File: config.mk
export PLATFORM = ihp-sg13g2
export DESIGN_NAME = pattern_frame_ctrl_flat
export DESIGN_NICKNAME = d
export VERILOG_FILES = /design/src/rtl/pattern_pkg.sv /design/src/rtl/pattern_frame_ctrl_if.sv /design/src/rtl/pattern_frame_ctrl_pclk_divider.sv /design/src/rtl/pattern_frame_ctrl.sv /design/src/flat_wrapper.sv
export SDC_FILE = /design/constraint.sdc
export NUM_CORES = 1
export LEC_CHECK = 0
export ABC_AREA = 0
export BUFFER_PORTS_ARGS = -buffer_cell sg13g2_buf_2
export CORE_UTILIZATION = 35
export DETAILED_ROUTE_END_ITERATION = 7
export GPL_TIMING_DRIVEN = 0
export MAX_ROUTING_LAYER = Metal4
export PLACE_DENSITY_LB_ADDON = 0.25
export SLEW_MARGIN = 20
export SYNTH_ARGS = -nofsm -noshare
export SYNTH_HDL_FRONTEND = slang
export SYNTH_SLANG_ARGS = --single-unit
File: constraint.sdc
create_clock -name sys_clk -period 2.02 [get_ports sys_clk]
set_input_delay 0.505 -clock sys_clk [delete_from_list [all_inputs] [get_ports sys_clk]]
set_output_delay 0.505 -clock sys_clk [all_outputs]
set_load 0.01 [all_outputs]
File: src/rtl/pattern_pkg.sv
// Shared types and constants for the test-pattern frame sequencer.
package pattern_pkg;

  localparam int PIX_W = 8;

  typedef enum logic [1:0] {
    IDLE = 2'd0,
    LINE = 2'd1,
    HBLK = 2'd2,
    VBLK = 2'd3
  } state_t;

  localparam logic [1:0] MODE_X   = 2'd0;
  localparam logic [1:0] MODE_Y   = 2'd1;
  localparam logic [1:0] MODE_RUN = 2'd2;
  localparam logic [1:0] MODE_CHK = 2'd3;

  localparam logic [PIX_W-1:0] CHK_A = 8'hA5;
  localparam logic [PIX_W-1:0] CHK_B = 8'h5A;

endpackage

File: src/rtl/pattern_frame_ctrl_if.sv
// Parallel pixel bus toward the capture sink: pixel clock, frame/line valid and data.
interface pattern_frame_ctrl_if;
  import pattern_pkg::*;

  logic             pclk;
  logic             fval;
  logic             lval;
  logic [PIX_W-1:0] data_out;

  modport master (output pclk, output fval, output lval, output data_out);
  modport slave  (input  pclk, input  fval, input  lval, input  data_out);
endinterface

File: src/rtl/pattern_frame_ctrl_pclk_divider.sv
// Pixel-rate divider: div counter, registered pclk and a tick on the last cycle of each pixel.
module pclk_divider #(
  parameter int PCLK_DIV = 2
) (
  input  logic                        sys_clk,
  input  logic                        sys_rst_n,
  input  logic                        en,
  output logic [$clog2(PCLK_DIV)-1:0] div,
  output logic                        pclk,
  output logic                        tick
);
  localparam int DW = $clog2(PCLK_DIV);
  localparam logic [DW-1:0] DIV_LAST = DW'(PCLK_DIV - 1);
  localparam logic [DW-1:0] DIV_HALF = DW'(PCLK_DIV / 2);

  logic [DW-1:0] div_n;

  assign tick = en && (div == DIV_LAST);

  always_comb begin
    div_n = '0;
    if (en && !tick) div_n = div + 1'b1;
  end

  // pclk is derived from the next count so it is glitch-free and low while disabled
  always_ff @(posedge sys_clk or negedge sys_rst_n) begin
    if (!sys_rst_n) begin
      div  <= '0;
      pclk <= 1'b0;
    end else begin
      div  <= div_n;
      pclk <= (div_n >= DIV_HALF);
    end
  end
endmodule

File: src/rtl/pattern_frame_ctrl.sv
// Frame/line sequencer emulating image-sensor timing on the parallel pixel bus.
module pattern_frame_ctrl
  import pattern_pkg::*;
#(
  parameter int          H_ACTIVE  = 16,
  parameter int          H_BLANK   = 4,
  parameter int          V_ACTIVE  = 8,
  parameter int          V_BLANK   = 2,
  parameter int          PCLK_DIV  = 2,
  parameter logic [15:0] CNT_RESET = 16'h0000
) (
  input  logic                        sys_clk,
  input  logic                        sys_rst_n,
  input  logic                        start,
  input  logic                        stop,
  input  logic [1:0]                  mode,
  pattern_frame_ctrl_if.master        pix,
  output logic                        busy,
  output logic                        frame_done,
  output logic [15:0]                 frame_cnt
);
  localparam int H_TOT = H_ACTIVE + H_BLANK;
  localparam int V_TOT = V_ACTIVE + V_BLANK;
  localparam int XW    = $clog2(H_TOT);
  localparam int YW    = (V_TOT > 2) ? $clog2(V_TOT) : 1;
  localparam int DW    = $clog2(PCLK_DIV);

  localparam logic [XW-1:0] X_LAST_ACT = XW'(H_ACTIVE - 1);
  localparam logic [XW-1:0] X_LAST     = XW'(H_TOT - 1);
  localparam logic [YW-1:0] Y_LAST_ACT = YW'(V_ACTIVE - 1);
  localparam logic [YW-1:0] Y_LAST     = YW'(V_TOT - 1);
  localparam logic [DW-1:0] DIV_PEN    = DW'(PCLK_DIV - 2);

  state_t           state;
  logic [XW-1:0]    x;
  logic [YW-1:0]    y;
  logic [1:0]       mode_q;
  logic [PIX_W-1:0] run;
  logic             stop_q;
  logic             busy_q, fval_q, lval_q, done_q;
  logic [PIX_W-1:0] data_q;
  logic [15:0]      cnt_q;
  logic [DW-1:0]    div;
  logic             pclk_w, tick;
  logic             done_set;

  function automatic logic [PIX_W-1:0] pix_value(input logic [1:0] m, input logic [XW-1:0] px,
                                                 input logic [YW-1:0] py, input logic [PIX_W-1:0] rb);
    case (m)
      MODE_X:   return PIX_W'(px);
      MODE_Y:   return PIX_W'(py);
      MODE_RUN: return rb;
      default:  return px[0] ? CHK_B : CHK_A;
    endcase
  endfunction

  pclk_divider #(.PCLK_DIV(PCLK_DIV)) u_div (
    .sys_clk   (sys_clk),
    .sys_rst_n (sys_rst_n),
    .en        (busy_q),
    .div       (div),
    .pclk      (pclk_w),
    .tick      (tick)
  );

  // Raised one cycle early so the registered pulse covers the final VBLK cycle
  assign done_set = (state == VBLK) && (x == X_LAST) && (y == Y_LAST) && (div == DIV_PEN);

  always_ff @(posedge sys_clk or negedge sys_rst_n) begin
    if (!sys_rst_n) begin
      state  <= IDLE;
      x      <= '0;
      y      <= '0;
      mode_q <= MODE_X;
      run    <= '0;
      stop_q <= 1'b0;
      busy_q <= 1'b0;
      fval_q <= 1'b0;
      lval_q <= 1'b0;
      data_q <= '0;
      done_q <= 1'b0;
      cnt_q  <= CNT_RESET;
    end else begin
      done_q <= done_set;
      if (done_set) cnt_q <= cnt_q + 16'd1;
      if (state != IDLE && stop) stop_q <= 1'b1;
      case (state)
        IDLE: begin
          if (start) begin
            state  <= LINE;
            busy_q <= 1'b1;
            fval_q <= 1'b1;
            lval_q <= 1'b1;
            x      <= '0;
            y      <= '0;
            mode_q <= mode;
            data_q <= pix_value(mode, '0, '0, '0);
            run    <= 8'd1;
            stop_q <= stop;
          end
        end
        LINE: if (tick) begin
          x <= x + 1'b1;
          if (x == X_LAST_ACT) begin
            state  <= HBLK;
            lval_q <= 1'b0;
            data_q <= '0;
          end else begin
            data_q <= pix_value(mode_q, x + 1'b1, y, run);
            run    <= run + 8'd1;
          end
        end
        HBLK: if (tick) begin
          if (x == X_LAST) begin
            x <= '0;
            y <= y + 1'b1;
            if (y == Y_LAST_ACT) begin
              state  <= VBLK;
              fval_q <= 1'b0;
            end else begin
              state  <= LINE;
              lval_q <= 1'b1;
              data_q <= pix_value(mode_q, '0, y + 1'b1, run);
              run    <= run + 8'd1;
            end
          end else begin
            x <= x + 1'b1;
          end
        end
        VBLK: if (tick) begin
          if (x == X_LAST) begin
            x <= '0;
            if (y == Y_LAST) begin
              y <= '0;
              // A stop arriving on the very last cycle still ends the stream here
              if (stop_q || stop) begin
                state  <= IDLE;
                busy_q <= 1'b0;
                stop_q <= 1'b0;
              end else begin
                state  <= LINE;
                fval_q <= 1'b1;
                lval_q <= 1'b1;
                mode_q <= mode;
                data_q <= pix_value(mode, '0, '0, '0);
                run    <= 8'd1;
              end
            end else begin
              y <= y + 1'b1;
            end
          end else begin
            x <= x + 1'b1;
          end
        end
        default: state <= IDLE;
      endcase
    end
  end

  assign pix.pclk     = pclk_w;
  assign pix.fval     = fval_q;
  assign pix.lval     = lval_q;
  assign pix.data_out = data_q;
  assign busy         = busy_q;
  assign frame_done   = done_q;
  assign frame_cnt    = cnt_q;
endmodule

File: src/flat_wrapper.sv
// flat-port wrapper written by rule: the top's interface ports become plain ports
module pattern_frame_ctrl_flat import pattern_pkg::*;
#(
  parameter int          H_ACTIVE  = 16,
  parameter int          H_BLANK   = 4,
  parameter int          V_ACTIVE  = 8,
  parameter int          V_BLANK   = 2,
  parameter int          PCLK_DIV  = 2,
  parameter logic [15:0] CNT_RESET = 16'h0000
)
  (sys_clk, sys_rst_n, start, stop, mode, busy, frame_done, frame_cnt, pix_pclk, pix_fval, pix_lval, pix_data_out);
  pattern_frame_ctrl_if pix_i ();
  input  logic sys_clk;
  input  logic sys_rst_n;
  input  logic start;
  input  logic stop;
  input  logic [1:0] mode;
  output logic busy;
  output logic frame_done;
  output logic [15:0] frame_cnt;
  output wire logic [$bits(pix_i.pclk)-1:0] pix_pclk;
  output wire logic [$bits(pix_i.fval)-1:0] pix_fval;
  output wire logic [$bits(pix_i.lval)-1:0] pix_lval;
  output wire logic [$bits(pix_i.data_out)-1:0] pix_data_out;
  assign pix_pclk = pix_i.pclk;
  assign pix_fval = pix_i.fval;
  assign pix_lval = pix_i.lval;
  assign pix_data_out = pix_i.data_out;
  pattern_frame_ctrl #(.H_ACTIVE(H_ACTIVE), .H_BLANK(H_BLANK), .V_ACTIVE(V_ACTIVE), .V_BLANK(V_BLANK), .PCLK_DIV(PCLK_DIV), .CNT_RESET(CNT_RESET)) u_core (.sys_clk(sys_clk), .sys_rst_n(sys_rst_n), .start(start), .stop(stop), .mode(mode), .pix(pix_i), .busy(busy), .frame_done(frame_done), .frame_cnt(frame_cnt));
endmodule
Yosys cells after proc, flatten, opt, wreduce, memory -nomap -nowiden
Cells that the tools add are included.
Widths: inputs -> output; s select.

cells by class
  add/subtract/negate cells = 5
  order comparisons = 1
  equality and inequality tests = 25
  mux-type cells = 83
  bitwise logic cells = 1
  reductions and logical operators = 25

operators with widths
  kind                   number
  $mux 8                 22
  $pmux 8 s4             2
  $pmux 8 s3             2
  $mux 2                 14
  $mux 1                 25
  $mux 4                 6
  $mux 5                 4
  $ne 2x2->1 const B     10
  $reduce_and 10->1      2
  $reduce_and 6->1       3
  $reduce_and 9->1       2
  $add 16x1->16 const B  1
  $pmux 5 s3             1
  $pmux 4 s3             1
  $add 8x1->8 const B    1
  $eq 2x2->1 const B     4
  $ne 2x1->1 const B     4
  $pmux 2 s4             1
  $reduce_and 8->1       1
  $eq 2x1->1 const B     3
  $logic_and 1x1->1      6
  $logic_not 2->1        3
  $add 5x1->5 const B    1
  $eq 5x4->1 const B     1
  other kinds (18)       20

storage, ports and cells
  register bits after elaboration = 52
  input port bits = 6
  output and inout bits = 29
  word-level logic and storage cells = 154

Depth between registers and ports, before layout
Gate-level depths: netlist of run 1.

  depth after elaboration = 8
  depth in mapped cells = 10
  mapped depth without buffers = 5

Hierarchy
From an unflattened synthesis of run 1, not the netlist that was laid out.

second synthesis, totals
  cell total of the unflattened synthesis = 324
  area, all modules = 5127.5 um^2

modules (own cells, without submodules)
  module              times used  cells an instance  area an instance (um^2)  seq. area each (um^2)
  pattern_frame_ctrl  1           320                5049.4                   2449.4
  pclk_divider        1           4                  78.0                     49.0

Worst setup path after synthesis of run 1
Ideal clock, no wire load.

  path type = input -> register
  from = input port start
  to = register u_core.data_q[5], in the netlist u_core.pix.data_out[5]
  library setup time = 122 ps
  arrival = 1246 ps
  data required time = 1898 ps
  slack = 652 ps
  stages on the path = 8
  buffers on the path = 3
  path through = inv_1 mux2_1 buf_4 a21o_1 buf_2 nand2b_1 buf_4 mux2_1

on the way
  word-level cells in the longest chain between the ends = 2

RTL lines
  what                        line                       text
  from (decl)                 flat_wrapper.sv:15         input logic start;
  $ne 2x2->1 (no line)        n/a
  $reduce_and 9->1 (no line)  n/a
  to (signal assigned)        pattern_frame_ctrl.sv:97   data_q <= pix_value(mode, '0, '0, '0);
  to (signal assigned)        pattern_frame_ctrl.sv:109  data_q <= pix_value(mode_q, x + 1'b1, y, run);
  to (signal assigned)        pattern_frame_ctrl.sv:123  data_q <= pix_value(mode_q, '0, y + 1'b1, run);
  to (decl)                   pattern_frame_ctrl.sv:41   logic [PIX_W-1:0] data_q;

Every way passes these cells.
A chain may end at the register's enable or synchronous reset.

Worst setup path in the final report of run 1
  from = register u_core.x[1]
  to = register u_core.run[3]

on the way
  word-level cells in the longest chain between the ends = 3
  elaborated cells between the ends (all ways) = 6
  classes of those cells = eq/ne (5); reduce/logical (1)

RTL lines
  what                                                       line                                                                             text
  from (decl)                                                pattern_frame_ctrl.sv:35                                                         logic [XW-1:0] x;
  from (signal assigned)                                     pattern_frame_ctrl.sv:103                                                        x <= x + 1'b1;
  from (signal assigned)                                     pattern_frame_ctrl.sv:127                                                        x <= x + 1'b1;
  from (signal assigned)                                     pattern_frame_ctrl.sv:152                                                        x <= x + 1'b1;
  $eq 5x5->1 / $eq 5x4->1 (equally long branches)            pattern_frame_ctrl.sv:114, pattern_frame_ctrl.sv:131, pattern_frame_ctrl.sv:104
  $ne 2x2->1 (no line) / $ne 2x1->1 (equally long branches)  n/a
  $reduce_and 10->1 (no line) *                              n/a
  to (signal assigned)                                       pattern_frame_ctrl.sv:110                                                        run <= run + 8'd1;
  to (signal assigned)                                       pattern_frame_ctrl.sv:124                                                        run <= run + 8'd1;
  to (decl)                                                  pattern_frame_ctrl.sv:38                                                         logic [PIX_W-1:0] run;

Mark *: on every way between the ends. The rest lies on a longest branch, timed or not.

==> results.sh, run 1 <==
export IMPL_die_y_um=160
export IMPL_ys_seq_elements=51
export IMPL_mostFrequentLayoutCell="dfrbpq_1"
export IMPL_ir_worst_vdd_mv=3.67
export IMPL_dr_pass1_iters=4
export IMPL_stdcell_count=419
export IMPL_grt_total_usage_pct=8.40
export IMPL_holdPathStages=1
export IMPL_worst_pin_slew_ps=363
export IMPL_slew_headroom_pct=85.5
export IMPL_start_util_pct=36.4
export IMPL_grt_max_degree=9
export IMPL_post_route_min_period_ps=1780
export IMPL_ys_types=33
export IMPL_htreeDepth=3
export IMPL_dieArea_mm2=0.0257
export IMPL_row_count=32
export IMPL_numPortBuffers=34
export IMPL_cts_root_buf="buf_4"
export IMPL_setup_ws_ps=236
export IMPL_clk_pin_slew_ps=60
export IMPL_path_max_fanout=8
export IMPL_dp_final_hpwl_um=8610
export IMPL_crit_path_end_kind="flip-flop"
export IMPL_fin_skew_ps=6.82
export IMPL_critPathLaunchType="flip-flop"
export IMPL_area_delta_synth_final_pct=12.0
export IMPL_place_gp_congestion=0.567
export IMPL_grt_pass1_vias=2745
export IMPL_vias_per_cell=6.47
export IMPL_fin_tns_setup_ps=0
export IMPL_nWellTaps=0
export IMPL_setup_viol=0
export IMPL_required_ps=2140
export IMPL_critPathKind="flip-flop to flip-flop"
export IMPL_cts_buffers=9
export IMPL_drv_fanout=0
export IMPL_slowest_stage="dfrbpq_1"
export IMPL_cpPeakStageDelay_ps=260
export IMPL_cts_tree="done"
export IMPL_yosysWarnings=1
export IMPL_routed_wl_um=11200
export IMPL_wirelength_metal2_um=6030
export IMPL_final_cell_mix="dfrbpq_1, o21ai_1, buf_2, buf_1, a21oi_1"
export IMPL_avgRoutedWirePerCell_um=26.8
export IMPL_drive_gt1_share_pct=14.3
export IMPL_wl_metal4_um=325
export IMPL_metal3_length_um=4880
export IMPL_final_hold_violation_count=0
export IMPL_io_pins=35
export IMPL_dp_slack_ps=33.0
export IMPL_antenna_found_initial=0
export IMPL_fmax_mhz=561
export IMPL_final_max_slew_violation_count=0
export IMPL_placeableCoreArea_mm2=0.0151
export IMPL_globalRoute_totalOverflow=0
export IMPL_finalCritPeriodShare_pct=88.3
export IMPL_clk_latency_ps=240
export IMPL_synth_nets=351
export IMPL_antennaDiodeCount=0
export IMPL_drt_first_iter_violations=145
export IMPL_route_detailed_drc=0
export IMPL_place_inst=402
export IMPL_maxCapViolations=0
export IMPL_min_path_type="flip-flop to flip-flop"
export IMPL_grt_pass1_wl_um=17900
export IMPL_r2r_cells=10
export IMPL_synth_flop_cell="dfrbpq_1"
export IMPL_cp_cell_sequence="nand2_1 > or4_1 > buf_2 > buf_1 > nor4_2 > buf_2 > buf_8 > buf_1 > nor3_1 > mux2_1"
export IMPL_crit_arrival_ps=1900
export IMPL_synthCells=345
export IMPL_syn_avg_cell_area_um2=15.9
export IMPL_rsz0062_at_grt="no"
export IMPL_clkSinkCount=51
export IMPL_synth_area_mm2=0.00549
export IMPL_n_fill_cell=970
export IMPL_post_cts_resized=0
export IMPL_p_leak_nw=581
export IMPL_ys_seq_area_share_pct=45.5
export IMPL_cts_buffer_depth=2
export IMPL_vias=2711
export IMPL_cellPowerDensity_mw_per_mm2=524
export IMPL_drtAntennaViolNets=0
export IMPL_status="finished, final reports clean"
export IMPL_die_w_um=160
export IMPL_nets=422
==> final timing paths <==
path                                                   from                            endpoint  slack (ps)
setup / recovery                    u_core.x[1]$_DFFE_PN0P_           u_core.run[3]$_DFFE_PN0P_         240
hold / removal             u_core.frame_cnt[15]$_DFFE_PN0P_    u_core.frame_cnt[15]$_DFFE_PN0P_         290
setup reg to reg                    u_core.x[1]$_DFFE_PN0P_           u_core.run[3]$_DFFE_PN0P_         240
hold reg to reg            u_core.frame_cnt[15]$_DFFE_PN0P_    u_core.frame_cnt[15]$_DFFE_PN0P_         290
max in group asynchronous                         sys_rst_n  u_core.pix.data_out[3]$_DFFE_PN0P_         760
min in group asynchronous                         sys_rst_n         u_core.state[1]$_DFFE_PN0P_         760
==> per-stage QoR <==
stage                     cell area [um^2]  power [mW]  hold WS (ps)  util, %
after floorplan                       5490        2.50           286        -
after global placement                5800        2.78           272     38.4
after detailed placement              5970        2.83           281     39.5
after CTS                             6130        3.24           291     40.6
after global routing                  6150        3.42           299     40.7
final                                 6150        3.22           288     40.7
==> synth_stat cells (5+ instances only) <==
cell type	count	share of area [%]
a221oi_1	5	1.3
xor2_1	7	1.8
nor3_1	21	3.5
nor2_1	13	1.7
inv_1	19	1.9
nand4_1	7	1.4
nand2b_1	11	1.8
nand2_1	22	2.9
buf_1	9	1.2
xnor2_1	14	3.7
nor4_1	6	1.2
nand3_1	11	1.8
nor2b_1	8	1.3
o21ai_1	40	6.6
a22oi_1	6	1.2
a21o_1	7	1.6
dfrbpq_1	51	45
or2_1	9	1.5
mux2_1	14	4.6
and2_1	10	1.7
a21oi_1	28	4.6
==> routing by layer <==
| metal | GRT usage, % | part of all wire (%) | vias to the layer above |
|---|---|---|---|
| Metal5 | - | 0 | - |
| Metal4 | 0 | 2.9 | 0 |
| Metal3 | 9.40 | 43 | 68 |
| Metal2 | 15.5 | 54 | 1241 |
| Metal1 | - | - | 1402 |
==> cell families after synthesis <==
family | synth area share [%]
and+or+nand+nor | 23.4
buffers and inverters | 5.55
xor gates and xnor gates | 5.55
AOI/OAI and AO/OA | 15.4
muxes | 4.62
DFF | 45.5
==> final cells by class <==
class	count	area, um^2	area share [%]
multi-input cells	257	2690	43.7
flip-flops and latches	51	2500	40.6
repair buffers	60	499	8.11
plain buffers	18	201	3.27
clock buffers	9	131	2.12
inverters	19	103	1.68
clock inverters	5	27.2	0.442
==> critical path, delay by kind of cell (launching register included) <==
kind                   cells  cell delay (ps)
buffers and inverters      5              660
DFF                        1              260
muxes                      1              130
and+or+nand+nor            4              630
==> power breakdown <==
part,internal [mW],switching [mW]
registers,1.70,0.154
logic,0.446,0.521
clock network,0.172,0.234
total,2.31,0.909
==> flip-flops by register name, summed over array words and instances (netlist names) <==
register / flops
u_core.pix.fval: 1
u_core.busy: 1
u_core.mode_q: 2
u_core.run: 8
u_core.y: 4
u_core.u_div.div: 1
u_core.pix.lval: 1
u_core.frame_done: 1
u_core.stop_q: 1
u_core.pix.data_out: 8
u_core.x: 5
u_core.state: 2
u_core.frame_cnt: 16
==> timing repair <==
item,in CTS,in global routing
endpoints found under the setup margin,0,6
hold buffers,0,0
setup buffers,0,3
Power figures use the tool's default switching activity.
==> run 2, diff against run 1 <==
--- a/config.mk
+++ b/config.mk
@@ -6,9 +6,12 @@
 export NUM_CORES = 1
 export LEC_CHECK = 0
 export ABC_AREA = 0
-export BUFFER_PORTS_ARGS = -buffer_cell sg13g2_buf_2
+export CELL_PAD_IN_SITES_DETAIL_PLACEMENT = 1
+export CELL_PAD_IN_SITES_GLOBAL_PLACEMENT = 2
 export CORE_UTILIZATION = 35
 export DETAILED_ROUTE_END_ITERATION = 7
+export DONT_BUFFER_PORTS = 1
+export GPL_ROUTABILITY_DRIVEN = 0
 export GPL_TIMING_DRIVEN = 0
 export MAX_ROUTING_LAYER = Metal4
 export PLACE_DENSITY_LB_ADDON = 0.25
==> run 2 against run 1 <==
Maximum frequency decreased by 2.5%. Register-to-register slack got worse by 50 ps. Hold slack improved by 29 ps. Highest routed layer unchanged. Cell area decreased by 6.3%. First-iteration DRC count decreased by 4.8%. Largest power group unchanged. Critical path depth unchanged.
==> results.sh, run 2 (same netlist as run 1, synthesis figures left out) <==
export IMPL_holdPathEnd="u_core.frame_cnt[15]$_DFFE_PN0P_"
export IMPL_nWellTaps=0
export IMPL_antennaDiodeCount=0
export IMPL_cp_cell_sequence="buf_8 > buf_1 > nor2b_2 > nand3_1 > nor4_2 > buf_2 > buf_8 > buf_1 > nor3_1 > mux2_1"
export IMPL_ir_worst_vdd_mv=4.77
export IMPL_dieArea_mm2=0.0257
export IMPL_cts_buffer_depth=2
export IMPL_row_count=32
export IMPL_p_leak_nw=573
export IMPL_rr_endpoint="u_core.run[4]$_DFFE_PN0P_"
export IMPL_fmax_mhz=546
export IMPL_status="finished, final reports clean"
export IMPL_clk_latency_ps=240
export IMPL_grt_total_usage_pct=9.24
export IMPL_cts_buffers=9
export IMPL_fin_tns_setup_ps=0
export IMPL_crit_arrival_ps=1950
export IMPL_power_total_mw=3.17
export IMPL_largest_register_ff_count=16
export IMPL_dr_pass1_iters=4
export IMPL_io_pins=35
export IMPL_dp_final_hpwl_um=8720
export IMPL_cellPowerDensity_mw_per_mm2=550
export IMPL_setup_viol=0
export IMPL_grt_pass1_wl_um=19300
export IMPL_slew_headroom_pct=84.6
export IMPL_globalRoute_totalOverflow=0
export IMPL_clk_pin_slew_ps=50
export IMPL_reg2reg_from="u_core.y[3]$_DFFE_PN0P_"
export IMPL_finalCritPeriodShare_pct=90.6
export IMPL_routed_wl_um=12100
export IMPL_vias=2568
export IMPL_clkSinkCount=51
export IMPL_die_w_um=160
export IMPL_slowest_stage="nand3_1"
export IMPL_drv_fanout=0
export IMPL_maxCapViolations=0
export IMPL_mostFrequentLayoutCell="dfrbpq_1"
export IMPL_crit_path_end_kind="flip-flop"
export IMPL_grt_pass1_vias=2784
export IMPL_grt_max_degree=52
export IMPL_fin_util_pct=38.2
export IMPL_drive_gt1_share_pct=7.22
export IMPL_start_util_pct=36.4
export IMPL_fin_skew_ps=8.41
export IMPL_route_detailed_drc=0
export IMPL_min_path_type="flip-flop to flip-flop"
export IMPL_drtAntennaViolNets=0
export IMPL_numPortBuffers=0
export IMPL_cts_tree="done"
export IMPL_avgRoutedWirePerCell_um=32.4
export IMPL_cpPeakStageDelay_ps=320
export IMPL_cts_root_buf="buf_4"
export IMPL_nets=377
export IMPL_critPathKind="flip-flop to flip-flop"
export IMPL_final_cell_mix="dfrbpq_1, o21ai_1, a21oi_1, inv_1"
export IMPL_final_hold_violation_count=0
export IMPL_drt_first_iter_violations=138
export IMPL_area_delta_synth_final_pct=4.92
export IMPL_path_max_fanout=8
export IMPL_worst_pin_slew_ps=385
export IMPL_antenna_found_initial=0
export IMPL_post_route_min_period_ps=1830
export IMPL_hold_buffers=0
export IMPL_rsz0062_at_grt="no"
export IMPL_final_max_slew_violation_count=0
export IMPL_hold_start="u_core.frame_cnt[15]$_DFFE_PN0P_"
export IMPL_holdPathStages=1
export IMPL_htreeDepth=3
export IMPL_critPathLaunchType="flip-flop"
export IMPL_worst_hold_slack_ps=317
export IMPL_placeableCoreArea_mm2=0.0151
export IMPL_required_ps=2140
export IMPL_die_y_um=160
export IMPL_reg2reg_slack_ps=190
export IMPL_r2r_cells=10
export IMPL_vias_per_cell=6.87
run 2: cell count changes in the layout (fill, tap and decap cells not counted), sizes merged:
cell	change
buf	-45
run 2: timing repair:
action / CTS / global route
setup buffers: 2 / 0
resized for setup: 0 / 0
setup endpoints to repair: 5 / 0
run 2: worst max-delay path by stage:
stage                     slack [ps]                                 end  depth (start not counted)                     from
after global placement           290        u_core.mode_q[0]$_DFFE_PN0P_                          5  u_core.y[0]$_DFFE_PN0P_
after global routing              30           u_core.run[4]$_DFFE_PN0P_                         10  u_core.y[3]$_DFFE_PN0P_
after CTS                        150           u_core.run[4]$_DFFE_PN0P_                         10  u_core.y[3]$_DFFE_PN0P_
after floorplan                  650  u_core.pix.data_out[5]$_DFFE_PN0P_                          8                    start
final                            190           u_core.run[4]$_DFFE_PN0P_                         10  u_core.y[3]$_DFFE_PN0P_
after detailed placement         -80           u_core.run[4]$_DFFE_PN0P_                          9  u_core.y[3]$_DFFE_PN0P_
run 2: worst max-delay path: cells and delay by family, from the launching register on:
| kind | cells | cell delay [ps] |
|---|---|---|
| and+or+nand+nor | 4 | 760 |
| muxes | 1 | 120 |
| DFF | 1 | 200 |
| buffers and inverters | 5 | 640 |
run 2: area by class of cell:
type                    count  area (um^2)
plain buffers              18          201
flip-flops and latches     51         2500
fillers                  1080         9330
inverters                  19          103
multi-input cells         257         2690
repair buffers             15          112
clock inverters             5         27.2
clock buffers               9          131
run 2: metrics by stage:
stage                     worst slack (ps)  instances  cell area [um^2]
after floorplan                        652        345              5490
after global placement                 291        345              5490
after detailed placement             -81.7        358              5590
after CTS                              151        374              5760
after global routing                  27.2        374              5760
final                                  190        374              5760
run 2: per-layer routing:
metal / routed length [um] / vias to the layer above / GRT usage, %
Metal2: 6470 / 1219 / 16.7
Metal3: 5370 / 39 / 10.5
Metal1: - / 1310 / -
Metal5: 0 / - / -
Metal4: 268 / 0 / 0.159
run 2: report_power, final:
group	switching [mW]	internal (mW)	total (mW)
Sequential	0.197	1.70	1.89
Combinational	0.465	0.393	0.859
Clock	0.244	0.172	0.417
Total	0.906	2.26	3.17
